$ cat src/rtl/is_pkg.sv
// is_pkg -- shared types and default sizing for the FP execution tracker.
//   fp_op_e   : 2-bit FP opcode carried on insn_op_in
//   wb_slot_t : one writeback reservation slot {valid, is_mul, dest, ptr}
//   DEF_*     : default latencies and widths used as parameter defaults
package is_pkg;

    localparam int unsigned DEF_FP_ADD_LATENCY  = 1;
    localparam int unsigned DEF_FP_MULT_LATENCY = 13;
    localparam int unsigned DEF_MAX_INFLIGHT    = 8;
    localparam int unsigned DEF_WORD_SIZE       = 64;

    localparam int unsigned NUM_PHYS_REGS       = 64;
    localparam int unsigned ROB_DEPTH           = 32;
    localparam int unsigned DEF_PHYS_REG_W      = $clog2(NUM_PHYS_REGS);
    localparam int unsigned DEF_ROB_PTR_W       = $clog2(ROB_DEPTH);

    typedef enum logic [1:0] {
        FADD = 2'd0,
        FSUB = 2'd1,
        FMUL = 2'd2,
        NONE = 2'd3
    } fp_op_e;

    typedef struct packed {
        logic                      valid;
        logic                      is_mul;
        logic [DEF_PHYS_REG_W-1:0] dest;
        logic [DEF_ROB_PTR_W-1:0]  ptr;
    } wb_slot_t;

endpackage

$ cat src/rtl/fpu_wb_reservation.sv
// fpu_wb_reservation -- writeback reservation line.
// A DEPTH-entry shift line; slot 0 holds the entry whose result is due this
// cycle. Every clock the line shifts toward slot 0 and an optional new entry
// is written at ins_idx_in (post-shift position).
//   clk_in, rst_N_in : clock, asynchronous active-low reset
//   clear_in         : synchronous clear of every slot
//   ins_en_in        : write ins_slot_in at index ins_idx_in this clock
//   probe_off_in     : offset queried for a free slot (>= DEPTH reads as free)
//   probe_free_out   : slot at probe_off_in is empty
//   slot0_out        : current head-of-line entry
module fpu_wb_reservation
    import is_pkg::*;
#(
    parameter int unsigned DEPTH = DEF_FP_MULT_LATENCY,
    parameter int unsigned OFF_W = $clog2(DEF_FP_MULT_LATENCY + 1)
) (
    input  logic             clk_in,
    input  logic             rst_N_in,
    input  logic             clear_in,
    input  logic             ins_en_in,
    input  logic [OFF_W-1:0] ins_idx_in,
    input  wb_slot_t         ins_slot_in,
    input  logic [OFF_W-1:0] probe_off_in,
    output logic             probe_free_out,
    output wb_slot_t         slot0_out
);

    wb_slot_t slots [DEPTH];

    always_ff @(posedge clk_in or negedge rst_N_in) begin
        if (!rst_N_in) begin
            for (int unsigned i = 0; i < DEPTH; i++) begin
                slots[i] <= '0;
            end
        end else if (clear_in) begin
            for (int unsigned i = 0; i < DEPTH; i++) begin
                slots[i] <= '0;
            end
        end else begin
            for (int unsigned i = 0; i + 1 < DEPTH; i++) begin
                slots[i] <= slots[i+1];
            end
            slots[DEPTH-1] <= '0;
            // Insert overrides the shifted value; the free-slot probe
            // guarantees the overridden value was empty.
            for (int unsigned i = 0; i < DEPTH; i++) begin
                if (ins_en_in && (ins_idx_in == OFF_W'(i))) begin
                    slots[i] <= ins_slot_in;
                end
            end
        end
    end

    // Probing offset L looks at slot L before the shift, i.e. the slot that
    // will become L-1 next cycle and reach slot 0 exactly L cycles later.
    always_comb begin
        probe_free_out = 1'b1;
        for (int unsigned i = 0; i < DEPTH; i++) begin
            if (probe_off_in == OFF_W'(i)) begin
                probe_free_out = !slots[i].valid;
            end
        end
    end

    assign slot0_out = slots[0];

endmodule

$ cat src/rtl/fpu_exec_tracker.sv
// fpu_exec_tracker -- issues FP add/sub/mul ops to fixed-latency units and
// writes results back, guaranteeing one writeback per cycle by reserving the
// writeback cycle at issue time.
//   clk_in, rst_N_in             : clock, asynchronous active-low reset
//   flush_in                     : synchronous squash of all in-flight ops
//   insn_*_in                    : offered op (valid, opcode, operands, dest, ROB ptr)
//   ready_out                    : offered op can be accepted this cycle
//   fpu_a_out/fpu_b_out          : operands to the FP units (0 when not issuing)
//   fpadd_valid_out/fpmult_valid_out : issue strobes
//   fp{add,mult}_result_in/_valid_in : unit results
//   wb_*_out                     : regfile write + ROB done
//   inflight_count_out           : outstanding ops
//   error_out                    : sticky: an expected result never arrived
module fpu_exec_tracker
    import is_pkg::*;
#(
    parameter int unsigned FP_ADD_LATENCY  = DEF_FP_ADD_LATENCY,
    parameter int unsigned FP_MULT_LATENCY = DEF_FP_MULT_LATENCY,
    parameter int unsigned MAX_INFLIGHT    = DEF_MAX_INFLIGHT,
    parameter int unsigned WORD_SIZE       = DEF_WORD_SIZE,
    parameter int unsigned PHYS_REG_W      = DEF_PHYS_REG_W,
    parameter int unsigned ROB_PTR_W       = DEF_ROB_PTR_W
) (
    input  logic                          clk_in,
    input  logic                          rst_N_in,
    input  logic                          flush_in,
    input  logic                          insn_valid_in,
    input  logic [1:0]                    insn_op_in,
    input  logic [WORD_SIZE-1:0]          insn_r1_in,
    input  logic [WORD_SIZE-1:0]          insn_r2_in,
    input  logic [PHYS_REG_W-1:0]         insn_dest_in,
    input  logic [ROB_PTR_W-1:0]          insn_ptr_in,
    output logic                          ready_out,
    output logic [WORD_SIZE-1:0]          fpu_a_out,
    output logic [WORD_SIZE-1:0]          fpu_b_out,
    output logic                          fpadd_valid_out,
    output logic                          fpmult_valid_out,
    input  logic [WORD_SIZE-1:0]          fpadd_result_in,
    input  logic [WORD_SIZE-1:0]          fpmult_result_in,
    input  logic                          fpadd_valid_in,
    input  logic                          fpmult_valid_in,
    output logic                          wb_en_out,
    output logic [PHYS_REG_W-1:0]         wb_index_out,
    output logic [WORD_SIZE-1:0]          wb_data_out,
    output logic [ROB_PTR_W-1:0]          wb_ptr_out,
    output logic [$clog2(MAX_INFLIGHT):0] inflight_count_out,
    output logic                          error_out
);

    localparam int unsigned CNT_W = $clog2(MAX_INFLIGHT) + 1;
    localparam int unsigned OFF_W = $clog2(FP_MULT_LATENCY + 1);

    fp_op_e           op;
    logic             is_mul_op;
    logic [OFF_W-1:0] lat;
    logic             probe_free;
    logic             accept;
    wb_slot_t         ins_slot;
    wb_slot_t         slot0;
    logic             unit_valid;
    logic             retire;
    logic             drop;
    logic [CNT_W-1:0] count_q;
    logic             error_q;

    assign op = fp_op_e'(insn_op_in);

    // ---------------- issue decode ----------------
    always_comb begin
        is_mul_op = (op == FMUL);
        lat       = is_mul_op ? OFF_W'(FP_MULT_LATENCY) : OFF_W'(FP_ADD_LATENCY);
    end

    assign ready_out = rst_N_in && !flush_in
                       && (count_q < CNT_W'(MAX_INFLIGHT)) && probe_free;
    assign accept    = insn_valid_in && (op != NONE) && ready_out;

    always_comb begin
        ins_slot        = '0;
        ins_slot.valid  = 1'b1;
        ins_slot.is_mul = is_mul_op;
        ins_slot.dest   = DEF_PHYS_REG_W'(insn_dest_in);
        ins_slot.ptr    = DEF_ROB_PTR_W'(insn_ptr_in);
    end

    always_comb begin
        fpu_a_out        = '0;
        fpu_b_out        = '0;
        fpadd_valid_out  = 1'b0;
        fpmult_valid_out = 1'b0;
        if (accept) begin
            fpu_a_out = insn_r1_in;
            fpu_b_out = insn_r2_in;
            // Subtraction is an add with the second operand's sign flipped.
            if (op == FSUB) begin
                fpu_b_out[WORD_SIZE-1] = ~insn_r2_in[WORD_SIZE-1];
            end
            fpadd_valid_out  = !is_mul_op;
            fpmult_valid_out = is_mul_op;
        end
    end

    // ---------------- reservation line ----------------
    fpu_wb_reservation #(
        .DEPTH (FP_MULT_LATENCY),
        .OFF_W (OFF_W)
    ) u_resv (
        .clk_in         (clk_in),
        .rst_N_in       (rst_N_in),
        .clear_in       (flush_in),
        .ins_en_in      (accept),
        .ins_idx_in     (lat - OFF_W'(1)),
        .ins_slot_in    (ins_slot),
        .probe_off_in   (lat),
        .probe_free_out (probe_free),
        .slot0_out      (slot0)
    );

    // ---------------- writeback ----------------
    always_comb begin
        unit_valid   = slot0.is_mul ? fpmult_valid_in : fpadd_valid_in;
        retire       = slot0.valid && !flush_in;
        drop         = retire && !unit_valid;
        wb_en_out    = retire && unit_valid;
        wb_index_out = '0;
        wb_ptr_out   = '0;
        wb_data_out  = '0;
        if (wb_en_out) begin
            wb_index_out = PHYS_REG_W'(slot0.dest);
            wb_ptr_out   = ROB_PTR_W'(slot0.ptr);
            wb_data_out  = slot0.is_mul ? fpmult_result_in : fpadd_result_in;
        end
    end

    always_ff @(posedge clk_in or negedge rst_N_in) begin
        if (!rst_N_in) begin
            count_q <= '0;
            error_q <= 1'b0;
        end else begin
            if (flush_in) begin
                count_q <= '0;
            end else begin
                count_q <= count_q + CNT_W'(accept) - CNT_W'(retire);
            end
            error_q <= error_q | drop;
        end
    end

    assign inflight_count_out = count_q;
    assign error_out          = error_q;

endmodule

$ cat config.mk
export PLATFORM = ihp-sg13g2
export DESIGN_NAME = fpu_exec_tracker
export DESIGN_NICKNAME = d
export VERILOG_FILES = /design/src/rtl/is_pkg.sv /design/src/rtl/fpu_wb_reservation.sv /design/src/rtl/fpu_exec_tracker.sv
export SDC_FILE = /design/constraint.sdc
export NUM_CORES = 1
export LEC_CHECK = 0
export BUFFER_PORTS_ARGS = -buffer_cell sg13g2_buf_2
export CAP_MARGIN = 20
export CORE_MARGIN = 20
export CORE_UTILIZATION = 40
export DETAILED_ROUTE_END_ITERATION = 7
export PLACE_DENSITY = 0.69
export SYNTH_ARGS = -nofsm -noshare
export SYNTH_HDL_FRONTEND = slang
export SYNTH_HIERARCHICAL = 1
export SYNTH_SLANG_ARGS = --single-unit
export TNS_END_PERCENT = 20
$ cat constraint.sdc
create_clock -name clk_in -period 5.2 [get_ports clk_in]
set_clock_uncertainty 0.15 [all_clocks]
set_input_delay 0.26 -clock clk_in [delete_from_list [all_inputs] [get_ports clk_in]]
set_output_delay 0.26 -clock clk_in [all_outputs]
set_load 0.02 [all_outputs]
# [Yosys cells after proc, flatten, opt, wreduce, memory -nomap -nowiden]
# Cells that the tools add are included.
[classes] bitwise=2 magnitude_cmp=1 eq_ne=27 add_sub_neg=3 mux=39 n_reduce_logical=39
[ops] operator="$mux 64" n=4
[ops] operator="$mux 13" n=13
[ops] operator="$mux 169" n=1
[ops] operator="$eq 4x4->1 const B" n=10
[ops] operator="$eq 4x3->1 const B" n=8
[ops] operator="$logic_and 1x1->1" n=21
[ops] operator="$mux 1" n=17
[ops] operator="$eq 4x2->1 const B" n=4
[ops] operator="$logic_not 1->1" n=16
[ops] operator="$eq 4x1->1 const B" n=2
[ops] operator="$logic_not 4->1" n=2
[ops] operator="$mux 4" n=2
[ops] operator="$mux 6" n=1
[ops] operator="$mux 5" n=1
[ops] operator="$add 4x1->4" n=1
[ops] operator="$lt 4x4->1 const B" n=1
[ops] operator="$sub 4x1->4" n=1
[ops] operator="$sub 4x1->4 const B" n=1
[ops] operator="$eq 2x1->1 const B" n=1
[ops] operator="$eq 2x2->1 const B" n=1
[ops] operator="$ne 2x2->1 const B" n=1
[ops] operator="$not 1->1" n=1
[ops] operator="$or 1x1->1" n=1
[totals] ff_bits=174 in_bits=275

# [Longest topological paths before layout]
# Gate-level depths: netlist of run 1.
[logic_depth] ltp_word=21 ltp_mapped=16 ltp_nobuf=11

# [Hierarchy]
# The synthesis of run 1 kept the hierarchy.
[modules_own_cells] module="fpu_wb_reservation" instances=1 area_per_inst_um2=13640.7 cells_each=779
[modules_own_cells] module="fpu_exec_tracker" instances=1 area_per_inst_um2=4120.5 cells_each=415

# [Least setup slack after synthesis of run 1]
# Ideal clock, no wire load.
[synth_path] kind="input port to flip-flop" from="input port insn_op_in[1]" to="register u_resv.slots (netlist bit u_resv/slot0_out[10])" path_slack_ps=2773 cell_stages=15 n_path_buf=4 t_arrival_ps=2144 cell_sequence="nor2b_1 -> nor2_1 -> a221oi_1 -> o21ai_1 -> o21ai_1 -> and2_1 -> and4_1 -> buf_8 -> buf_4 -> nand2b_1 -> buf_4 -> nor4_2 -> buf_8 -> nand2b_1 -> a21oi_2"
[synth_via] elab_chain_len=21
[synth_lines] element="start, declared" line_no="fpu_exec_tracker.sv:28" text="input logic [1:0] insn_op_in,"
[synth_lines] element="$eq 2x2->1 (*)" line_no="fpu_exec_tracker.sv:70" text="is_mul_op = (op == FMUL);"
[synth_lines] element="$mux 4 (*)" line_no="fpu_exec_tracker.sv:71" text="lat = is_mul_op ? OFF_W'(FP_MULT_LATENCY) : OFF_W'(FP_ADD_LATENCY);"
[synth_lines] element="$logic_not 4->1" line_no="fpu_wb_reservation.sv:59" text="if (probe_off_in == OFF_W'(i)) begin"
[synth_lines] element="$mux 1 (12 in series)" line_no="fpu_wb_reservation.sv:59"
[synth_lines] element="$mux 1 (*)" line_no="fpu_wb_reservation.sv:59"
[synth_lines] element="net probe_free" line_no="fpu_exec_tracker.sv:56" text="logic probe_free;"
[synth_lines] element="$logic_and 1x1->1 (*)" line_no="fpu_exec_tracker.sv:75" text="&& (count_q < CNT_W'(MAX_INFLIGHT)) && probe_free;"
[synth_lines] element="$logic_and 1x1->1 (*)" line_no="fpu_exec_tracker.sv:76" text="assign accept = insn_valid_in && (op != NONE) && ready_out;"
[synth_lines] element="net accept" line_no="fpu_exec_tracker.sv:57" text="logic accept;"
[synth_lines] element="$logic_and 1x1->1 (*)" line_no="fpu_wb_reservation.sv:47" text="if (ins_en_in && (ins_idx_in == OFF_W'(i))) begin"
[synth_lines] element="$mux 13 (*)" line_no="fpu_wb_reservation.sv:47"
[synth_lines] element="$mux 169 (*)" line_no="fpu_wb_reservation.sv:35" text="end else if (clear_in) begin"
[synth_lines] element="end signal, assigned by index" line_no="fpu_wb_reservation.sv:41" text="slots[i] <= slots[i+1];"
[synth_lines] element="end signal, assigned by index" line_no="fpu_wb_reservation.sv:48" text="slots[i] <= ins_slot_in;"
[synth_lines] element="end, declared" line_no="fpu_wb_reservation.sv:28" text="wb_slot_t slots [DEPTH];"
# The timed path passes the listed nets; every way through them passes the cells marked *.

# [Worst setup path in the final report of run 1]
[layout_path] from="input port insn_op_in[1]" to="output port fpu_b_out[51]"
[layout_via] elab_chain_len=19
[layout_lines] element="$eq 2x2->1 (*)" line_no="fpu_exec_tracker.sv:70"
[layout_lines] element="net is_mul_op" line_no="fpu_exec_tracker.sv:54" text="logic is_mul_op;"
[layout_lines] element="$mux 4 (*)" line_no="fpu_exec_tracker.sv:71"
[layout_lines] element="$logic_not 4->1" line_no="fpu_wb_reservation.sv:59"
[layout_lines] element="$mux 1 (12 in series)" line_no="fpu_wb_reservation.sv:59"
[layout_lines] element="$mux 1 (*)" line_no="fpu_wb_reservation.sv:59"
[layout_lines] element="net probe_free" line_no="fpu_exec_tracker.sv:56"
[layout_lines] element="$logic_and 1x1->1 (*)" line_no="fpu_exec_tracker.sv:75"
[layout_lines] element="$logic_and 1x1->1 (*)" line_no="fpu_exec_tracker.sv:76"
[layout_lines] element="$mux 64 (*)" line_no="fpu_exec_tracker.sv:91" text="if (accept) begin"
[layout_lines] element="end, declared" line_no="fpu_exec_tracker.sv:35" text="output logic [WORD_SIZE-1:0] fpu_b_out,"
# Marks and branches as above.

==> results of run 1 <==
## metrics by stage
step                area, µm²  power, mW
global route            23600       3.48
CTS                     23600       3.41
floorplan               17900       1.92
finish                  23600       3.40
detailed placement      21800       2.06
global placement        21800       2.05
## layer usage
metal | track usage | vias to the layer above | routed length (µm)
Metal3 | 0.235 | 373 | 32200
Metal2 | 0.246 | 4596 | 26200
Metal5 | 0.00533 | - | 757
Metal1 | - | 5059 | -
Metal4 | 0.00286 | 24 | 2720
## cell families (layout without fill, tap and decap cells)
family,Yosys count,count (layout)
buffers and inverters,128,696
flip-flops,174,174
XOR/XNOR,2,2
AND/OR/NAND/NOR,652,652
AO/OA/AOI/OAI,226,226
other,2,15
multiplexers,10,10
## timing repair
| action | CTS | global route |
|---|---|---|
| hold buffers | 14 | 0 |
| endpoints found under the hold margin | 24 | 0 |
| gates resized for setup | 0 | 0 |
## critical path, delay by kind of cell
family,cells,cell delay [ns]
compound gates,2,0.17
simple gates,4,0.74
buf+inv,9,1.47
## registers in the layout (all words and copies together), names as in the netlist
register / count
inflight_count_out: 4
u_resv/slot0_out: 13
error_out: 1
u_resv/slots: 156
## power by group through the flow
stage	clock [mW]	combinational, mW	sequential (mW)
floorplan	0	0.0909	1.83
global placement	0	0.223	1.83
detailed placement	0	0.225	1.83
CTS	1.36	0.232	1.82
global route	1.42	0.252	1.82
finish	1.34	0.239	1.82
## layout by cell type (no fill, tap or decap), types with 3 or more instances in the layout
master | synthesis | layout
nor2b_1 | 71 | 71
tiehi | 1 | 5
buf_8 | 22 | 33
buf_16 | 1 | 16
inv_1 | 3 | 17
tielo | 1 | 10
dlygate4sd3_1 | 0 | 14
nor2_2 | 3 | 3
a21oi_1 | 211 | 211
or2_1 | 4 | 4
o21ai_1 | 4 | 4
buf_2 | 25 | 486
and2_1 | 154 | 154
nand2b_1 | 47 | 47
or3_1 | 5 | 5
dfrbpq_1 | 174 | 174
buf_1 | 70 | 130
nor2_1 | 74 | 74
nor3_2 | 6 | 6
nand2_1 | 264 | 264
mux2_1 | 8 | 8
nand2_2 | 14 | 14
a21oi_2 | 10 | 10
## final cells by class
| type | count | area, µm² | area share |
|---|---|---|---|
| Clock inverter | 14 | 76.2 | 0.00323 |
| Timing Repair Buffer | 630 | 5580 | 0.236 |
| Multi-Input combinational cell | 890 | 7810 | 0.331 |
| Sequential cell | 174 | 8520 | 0.361 |
| Clock buffer | 49 | 1500 | 0.0637 |
| Inverter | 3 | 16.3 | 0.000691 |
| Tie cell | 15 | 109 | 0.00461 |
## final timing paths
| check | slack (ns) | end | cells past startpoint | start |
|---|---|---|---|---|
| setup / recovery | 2.14 | fpu_b_out[51] | 15 | insn_op_in[1] |
| hold / removal | 0.01 | inflight_count_out[3] | 3 | flush_in |
| setup reg to reg | 2.63 | u_resv/slot0_out[7] | 12 | u_resv/slots[103] |
| hold reg to reg | 0.13 | u_resv/slots[97] | 2 | u_resv/slots[84] |
| max in group asynchronous | 3.53 | u_resv/slot0_out[7] | 6 | rst_N_in |
| min in group asynchronous | 0.38 | u_resv/slots[17] | 2 | rst_N_in |
==> results.json, run 1 <==
{
  "tightest_slew_ns": 0.641,
  "drive_gt1_frac": 0.322,
  "synth-xor-area-share": 0.00163,
  "power.switching_mw": 0.556,
  "synth-seq-cells": 174,
  "cts_tree": "done",
  "start_util": 0.406,
  "core-area_um2": 43700,
  "crit_type": "input pin to output port",
  "worstSetupStartpointType": "input pin",
  "fin_setup_tns_ns": 0,
  "taps": 0,
  "vias": 10100,
  "clkTransAtPathRegs_ns": 0.03,
  "grt_pass1_wl_um": 83100,
  "max_stage_delay_ns": 0.26,
  "status": "finished with violations",
  "post-place-ws_ns": 2.13,
  "clock.fmax_mhz": 327,
  "p_seq_frac": 0.535,
  "clk_latency_ns": 0.36,
  "muxShareOfSynthArea": 0.0125,
  "grt_pass1_vias": 9717,
  "hp-class": "input pin to flip-flop",
  "crit_required_ns": 4.79,
  "gr-total-overflow": 0,
  "antenna_found_initial": 0,
  "synth_comb_area_leader": "simple AND/OR/NAND/NOR gates",
  "worstPathCellList": "buf_2, nor2b_1, buf_1, buf_1, o21ai_1, o21ai_1, and2_1, and4_1, buf_1, buf_1, buf_1, buf_1, buf_1, and2_1, buf_2",
  "finalHoldViolCount": 0,
  "first_pass_iters": 5,
  "cts_sinks": 174,
  "ys.flop_type": "dfrbpq_1",
  "p_comb_frac": 0.070,
  "setup_ws_ns": 2.14,
  "cellPowerDensity_nw_per_um2": 144,
  "power_frac_clock": 0.395,
  "post-route-period-util": 0.588,
  "synth-simple-area-share": 0.307,
  "hold_slack_ns": 0.0127,
  "place_congestion": 0.657,
  "diodes": 0,
  "period_needed_ns": 3.06,
  "synth_top_cell_area_share": 0.480,
  "final_util": 0.540,
  "grt_max_degree": 27,
  "htreeDepth": 5,
  "viasPerCell": 5.66,
  "root_buffer": "buf_8",
  "netlist_top_cells_count": "nand2_1 (264), a21oi_1 (211), dfrbpq_1 (174)",
  "syn_avg_cell_area_um2": 14.9,
  "dieArea_um2": 62900,
  "yosysSeqAreaShare": 0.480,
  "port_buffers": 486,
  "swShare": 0.164,
  "violations": "max-fanout violations",
  "setup_viol": 0,
  "p_leak_nw": 1420,
  "maxSlewViolCount": 0,
  "drt_iter0_markers": 558,
  "end_kind": "output port",
  "slew_headroom": 0.744,
  "drc_errors": 0,
  "io_pins": 487,
  "power.internal_mw": 2.84,
  "yosysWarnings": 4,
  "finalWirelength_um": 61900,
  "slowest_stage": "and4_1",
  "worstPathArrival_ns": 2.65,
  "routedWlPerCell_um": 34.9,
  "synth_compound_area_frac": 0.119,
  "dp_cells": 1698,
  "synth_top_area_cell": "dfrbpq_1",
  "dp_hpwl_um": 53800,
  "yosysUniqueCellTypes": 35,
  "cts_setup_buffers": 0,
  "cts_buffers": 49,
  "maxCapViolCount": 0,
  "finalNonFillerCells": 1775,
  "rows": 55,
  "final_antenna_net_count": 0,
  "track_usage": 0.123,
  "netlist_instances": 1194,
  "syn_area_um2": 17800,
  "synth_most_common_cell": "nand2_1",
  "syn_to_final_growth_pct": 33.0,
  "rsz0062_at_grt": "no",
  "crit_top_cell": "buf_1",
  "cp_max_fo": 8,
  "drv_fanout": 1,
  "nets": 2038,
  "cts_buffer_depth": 3,
  "dieWidth_um": 251,
  "fillers": 2433,
  "synth.area.top_cells": "dfrbpq_1 (48%), nand2_1 (11%), a21oi_1 (11%), and2_1 (7.9%), nor2b_1 (3.6%)",
  "fp.dieH_um": 251,
  "max-vdd-ir-drop_uv": 7230
}
No activity file was read; power rests on OpenSTA's default activity.
==> run 2: changes to the inputs <==
- clock period: 5.2 -> 2.9 ns (I/O delays scaled with it)
==> results.json, run 2 (same netlist as run 1, synthesis figures left out) <==
{
  "clkTransAtPathRegs_ns": 0.03,
  "max-vdd-ir-drop_uv": 8510,
  "root_buffer": "buf_8",
  "hold_slack_ns": 0.0948,
  "taps": 0,
  "hp-class": "input pin to flip-flop",
  "cts_sinks": 174,
  "min-delay-start": "insn_valid_in",
  "maxSlewViolCount": 0,
  "antenna_found_initial": 0,
  "cts_buffers": 49,
  "final_common_cell": "buf_2",
  "track_usage": 0.126,
  "violations": "max-fanout violations",
  "grt_pass1_vias": 9753,
  "p_leak_nw": 1400,
  "gr-total-overflow": 0,
  "finalHoldViolCount": 0,
  "dieArea_um2": 62900,
  "crit_top_cell": "buf_1",
  "nets": 2044,
  "top_layer": "Metal5",
  "dp_hpwl_um": 55100,
  "max_stage_delay_ns": 0.24,
  "drive_gt1_frac": 0.322,
  "r2r-start": "u_resv/slots[103]",
  "diodes": 0,
  "rrSetupSlack_ns": 0.58,
  "slew_headroom": 0.724,
  "port_buffers": 486,
  "routedWlPerCell_um": 35.5,
  "crit_type": "flip-flop to output port",
  "slowest_stage": "and4_2",
  "period_needed_ns": 2.76,
  "routed-wl-metal3_um": 32000,
  "crit_path_start": "u_resv/slots[103]",
  "place_congestion": 0.654,
  "wl_metal2_um": 27200,
  "crit_required_ns": 2.61,
  "htreeDepth": 5,
  "io_pins": 487,
  "drt_iter0_markers": 638,
  "first_pass_iters": 5,
  "post-route-period-util": 0.951,
  "cts_tree": "done",
  "dieWidth_um": 251,
  "cp_max_fo": 8,
  "maxCapViolCount": 0,
  "viasPerCell": 5.65,
  "end_kind": "output port",
  "whs_endpoint": "inflight_count_out[1]",
  "finalWirelength_um": 63200,
  "largest_reg_flops": 156,
  "cts_buffer_depth": 3,
  "grt_pass1_wl_um": 84700,
  "final_cell_mix": "buf_2 (488), nand2_1 (264), a21oi_1 (211)",
  "drc_errors": 0,
  "regMostFlops": "u_resv/slots",
  "worstPathCellList": "mux4_1, a221oi_1, o21ai_1, o21ai_1, and2_1, and4_2, buf_1, buf_1, buf_2, buf_1, buf_1, and2_1, buf_2",
  "cts_setup_buffers": 0,
  "whs_path_depth": 4,
  "rsz0062_at_grt": "no",
  "clk_latency_ns": 0.37,
  "tightest_slew_ns": 0.692,
  "core-area_um2": 43700,
  "cellPowerDensity_nw_per_um2": 258,
  "vias": 10100,
  "rows": 55,
  "fp.dieH_um": 251,
  "syn_to_final_growth_pct": 33.3,
  "status": "finished with violations",
  "worstSetupStartpointType": "flip-flop",
  "setup_viol": 0,
  "worstReg2RegEnd": "u_resv/slot0_out[6]",
  "clock.fmax_mhz": 362,
  "final_antenna_net_count": 0,
  "grt_max_degree": 27,
  "fin_setup_tns_ns": 0,
  "drv_fanout": 1,
  "start_util": 0.406,
  "route.metal4.wl_um": 2810,
  "reg2regPathDepth": 11,
  "worstPathArrival_ns": 2.46
}
==> run 2: worst max-delay path: cells and delay by family, from the launching register on <==
family                 cells  cell delay (ns)
AOI/OAI and AO/OA          3             0.32
buffers and inverters      6             0.93
DFF                        1             0.18
muxes                      1             0.19
and+or+nand+nor            3             0.49
==> run 2: cell type report <==
class	instances	area [µm²]
clock inverters	14	76.2
fillers	2477	20000
tie cells	15	109
clock buffers	49	1500
flip-flops and latches	174	8520
repair buffers	636	5640
inverters	3	16.3
multi-input cells	890	7810
==> run 2: metal layers <==
layer / up-vias / track usage
Metal1: 5075 / -
Metal4: 32 / 0.00684
Metal5: - / 0.00756
Metal3: 357 / 0.236
Metal2: 4592 / 0.252
==> run 2: worst max-delay path by stage <==
stage                                       to  slack (ns)
final                            fpu_b_out[13]        0.14
after detailed placement         fpu_b_out[12]        0.37
after CTS                        fpu_b_out[12]        0.10
after global routing             fpu_b_out[12]        0.01
after global placement           fpu_a_out[61]        0.46
after floorplan           u_resv/slot0_out[10]        0.59
==> run 2: through the flow <==
step	util	power (mW)	setup WS (ns)	instance area [µm²]	cells
floorplan	-	3.45	0.588	17900	1207
global placement	0.500	3.69	0.459	21800	1703
detailed placement	0.500	3.69	0.370	21800	1703
CTS	0.542	6.13	0.103	23700	1781
global route	0.542	6.27	0.0134	23700	1781
finish	0.542	6.12	0.141	23700	1781
==> run 2: timing repair <==
action,4_1_cts,5_1_grt
endpoints found under the hold margin,29,0
gates resized for setup,0,3
endpoints found under the setup margin,0,22
hold buffers,15,0
==> run 2: report_power, final <==
part | total, mW | internal (mW) | switching [mW]
logic | 0.434 | 0.190 | 0.244
registers | 3.26 | 3.25 | 0.00170
clock network | 2.43 | 1.65 | 0.777
==> run 3: changes to the inputs <==
- CORE_UTILIZATION: 40 -> 50
- CTS_CLUSTER_SIZE: not set -> 6
- HOLD_SLACK_MARGIN: not set -> 0.12
- PLACE_DENSITY: 0.69 -> 0.83
==> results.json, run 3 (same netlist as run 1, synthesis figures left out) <==
{
  "grt_pass1_vias": 9962,
  "status": "finished with violations",
  "cts_setup_buffers": 0,
  "rrSetupSlack_ns": 0.41,
  "viasPerCell": 5.91,
  "worstPathArrival_ns": 2.45,
  "grt_max_degree": 27,
  "rows": 49,
  "hp-class": "flip-flop to flip-flop",
  "regMostFlops": "u_resv/slots",
  "crit_required_ns": 2.61,
  "core-area_um2": 34900,
  "multiInputGateArea_um2": 7810,
  "maxSlewViolCount": 0,
  "drc_errors": 0,
  "diodes": 0,
  "slew_headroom": 0.717,
  "dieWidth_um": 228,
  "period_needed_ns": 2.74,
  "finalPower_mw": 6.10,
  "end_kind": "output port",
  "drt_iter0_markers": 971,
  "syn_to_final_growth_pct": 33.3,
  "max-vdd-ir-drop_uv": 18500,
  "grt_pass1_wl_um": 82600,
  "htreeDepth": 5,
  "start_util": 0.510,
  "cts_buffers": 49,
  "nets": 2042,
  "finalHoldViolCount": 0,
  "worstSetupStartpointType": "flip-flop",
  "clkTransAtPathRegs_ns": 0.03,
  "seq_area_um2": 8520,
  "antenna_found_initial": 0,
  "dieArea_um2": 52200,
  "fp.dieH_um": 228,
  "max_stage_delay_ns": 0.22,
  "clock.fmax_mhz": 364,
  "clk_latency_ns": 0.37,
  "final_antenna_net_count": 0,
  "largest_reg_flops": 156,
  "fillers": 1621,
  "port_buffers": 486,
  "final_util": 0.679,
  "fin_setup_tns_ns": 0,
  "final_common_cell": "buf_2",
  "cellPowerDensity_nw_per_um2": 258,
  "drive_gt1_frac": 0.323,
  "rsz0062_at_grt": "no",
  "track_usage": 0.146,
  "vias": 10500,
  "io_pins": 487,
  "cts_sinks": 174,
  "maxCapViolCount": 0,
  "setup_viol": 0,
  "final_cell_mix": "buf_2 (490), nand2_1 (264), a21oi_1 (211)",
  "tightest_slew_ns": 0.709,
  "routedWlPerCell_um": 34.1,
  "gr-total-overflow": 0,
  "first_pass_iters": 5,
  "drv_fanout": 1,
  "place_congestion": 0.690,
  "violations": "max-fanout violations",
  "finalWirelength_um": 60600,
  "root_buffer": "buf_8",
  "cts_buffer_depth": 3,
  "crit_type": "flip-flop to output port",
  "crit_top_cell": "buf_2",
  "cp_max_fo": 8,
  "post-route-period-util": 0.946,
  "dp_hpwl_um": 51600,
  "worstPathCellList": "mux4_1, a221oi_1, o21ai_1, o21ai_1, and2_1, and4_1, buf_2, buf_2, buf_2, buf_1, buf_1, buf_1, and2_1, buf_2",
  "cts_tree": "done",
  "p_leak_nw": 882,
  "taps": 0,
  "slowest_stage": "and4_1"
}
[run 3: cell types whose count changed in the layout (fill, tap and decap cells not counted)]
cell           before  now
buf_1             133  128
and4_1              0    1
dlygate4sd3_1      15   16
buf_2             488  490
and4_2              1    0
[run 3: worst max-delay path, delay by kind of cell (launching register included)]
kind / cells / cell delay (ns)
flip-flops: 1 / 0.18
buffers and inverters: 7 / 0.97
multiplexers: 1 / 0.18
AND/OR/NAND/NOR: 3 / 0.47
AO/OA/AOI/OAI: 3 / 0.29
[run 3: final cells by class]
| class | count | area share |
|---|---|---|
| sequential | 174 | 0.360 |
| timing repair buffer | 634 | 0.238 |
| multi-input combinational | 890 | 0.330 |
| clock buffer | 49 | 0.0635 |
| inverter | 3 | 0.000690 |
| clock inverter | 14 | 0.00322 |
| tie | 15 | 0.00460 |
[run 3: what timing repair did]
item                                    4_1_cts  5_1_grt
resized for setup                             0        3
hold buffers                                 16        0
endpoints found under the hold margin        61        0
endpoints found under the setup margin        0        7
[run 3: final timing paths]
path,from,endpoint,depth (start not counted)
min in group asynchronous,rst_N_in,u_resv/slots[1],3
max in group asynchronous,rst_N_in,u_resv/slots[123],8
hold reg to reg,u_resv/slots[65],u_resv/slots[78],2
setup / recovery,u_resv/slots[103],fpu_b_out[2],14
hold / removal,u_resv/slots[65],u_resv/slots[78],2
setup reg to reg,u_resv/slots[103],u_resv/slots[3],11
[run 3: metrics by stage]
step	hold WS, ns	area [µm²]	instances	setup WS (ns)
after floorplan	0.0920	17900	1207	0.588
after global placement	0.119	21800	1700	0.507
after detailed placement	0.122	21800	1700	0.403
after CTS	0.120	23700	1779	0.0926
after global routing	0.133	23700	1779	0.0300
final	0.129	23700	1779	0.156
[run 3: metal layers]
metal,wire [µm],vias to the layer above,global-route usage,part of all wire
Metal1,-,5068,-,-
Metal2,27100,4833,0.318,0.45
Metal3,28500,542,0.253,0.47
Metal4,3400,73,0.00643,0.056
Metal5,1620,-,0.0117,0.027
[run 3: report_power, final]
group	internal (mW)	switching, mW
sequential	3.26	0.00181
combinational	0.190	0.232
clock	1.65	0.767
total	5.09	1.00
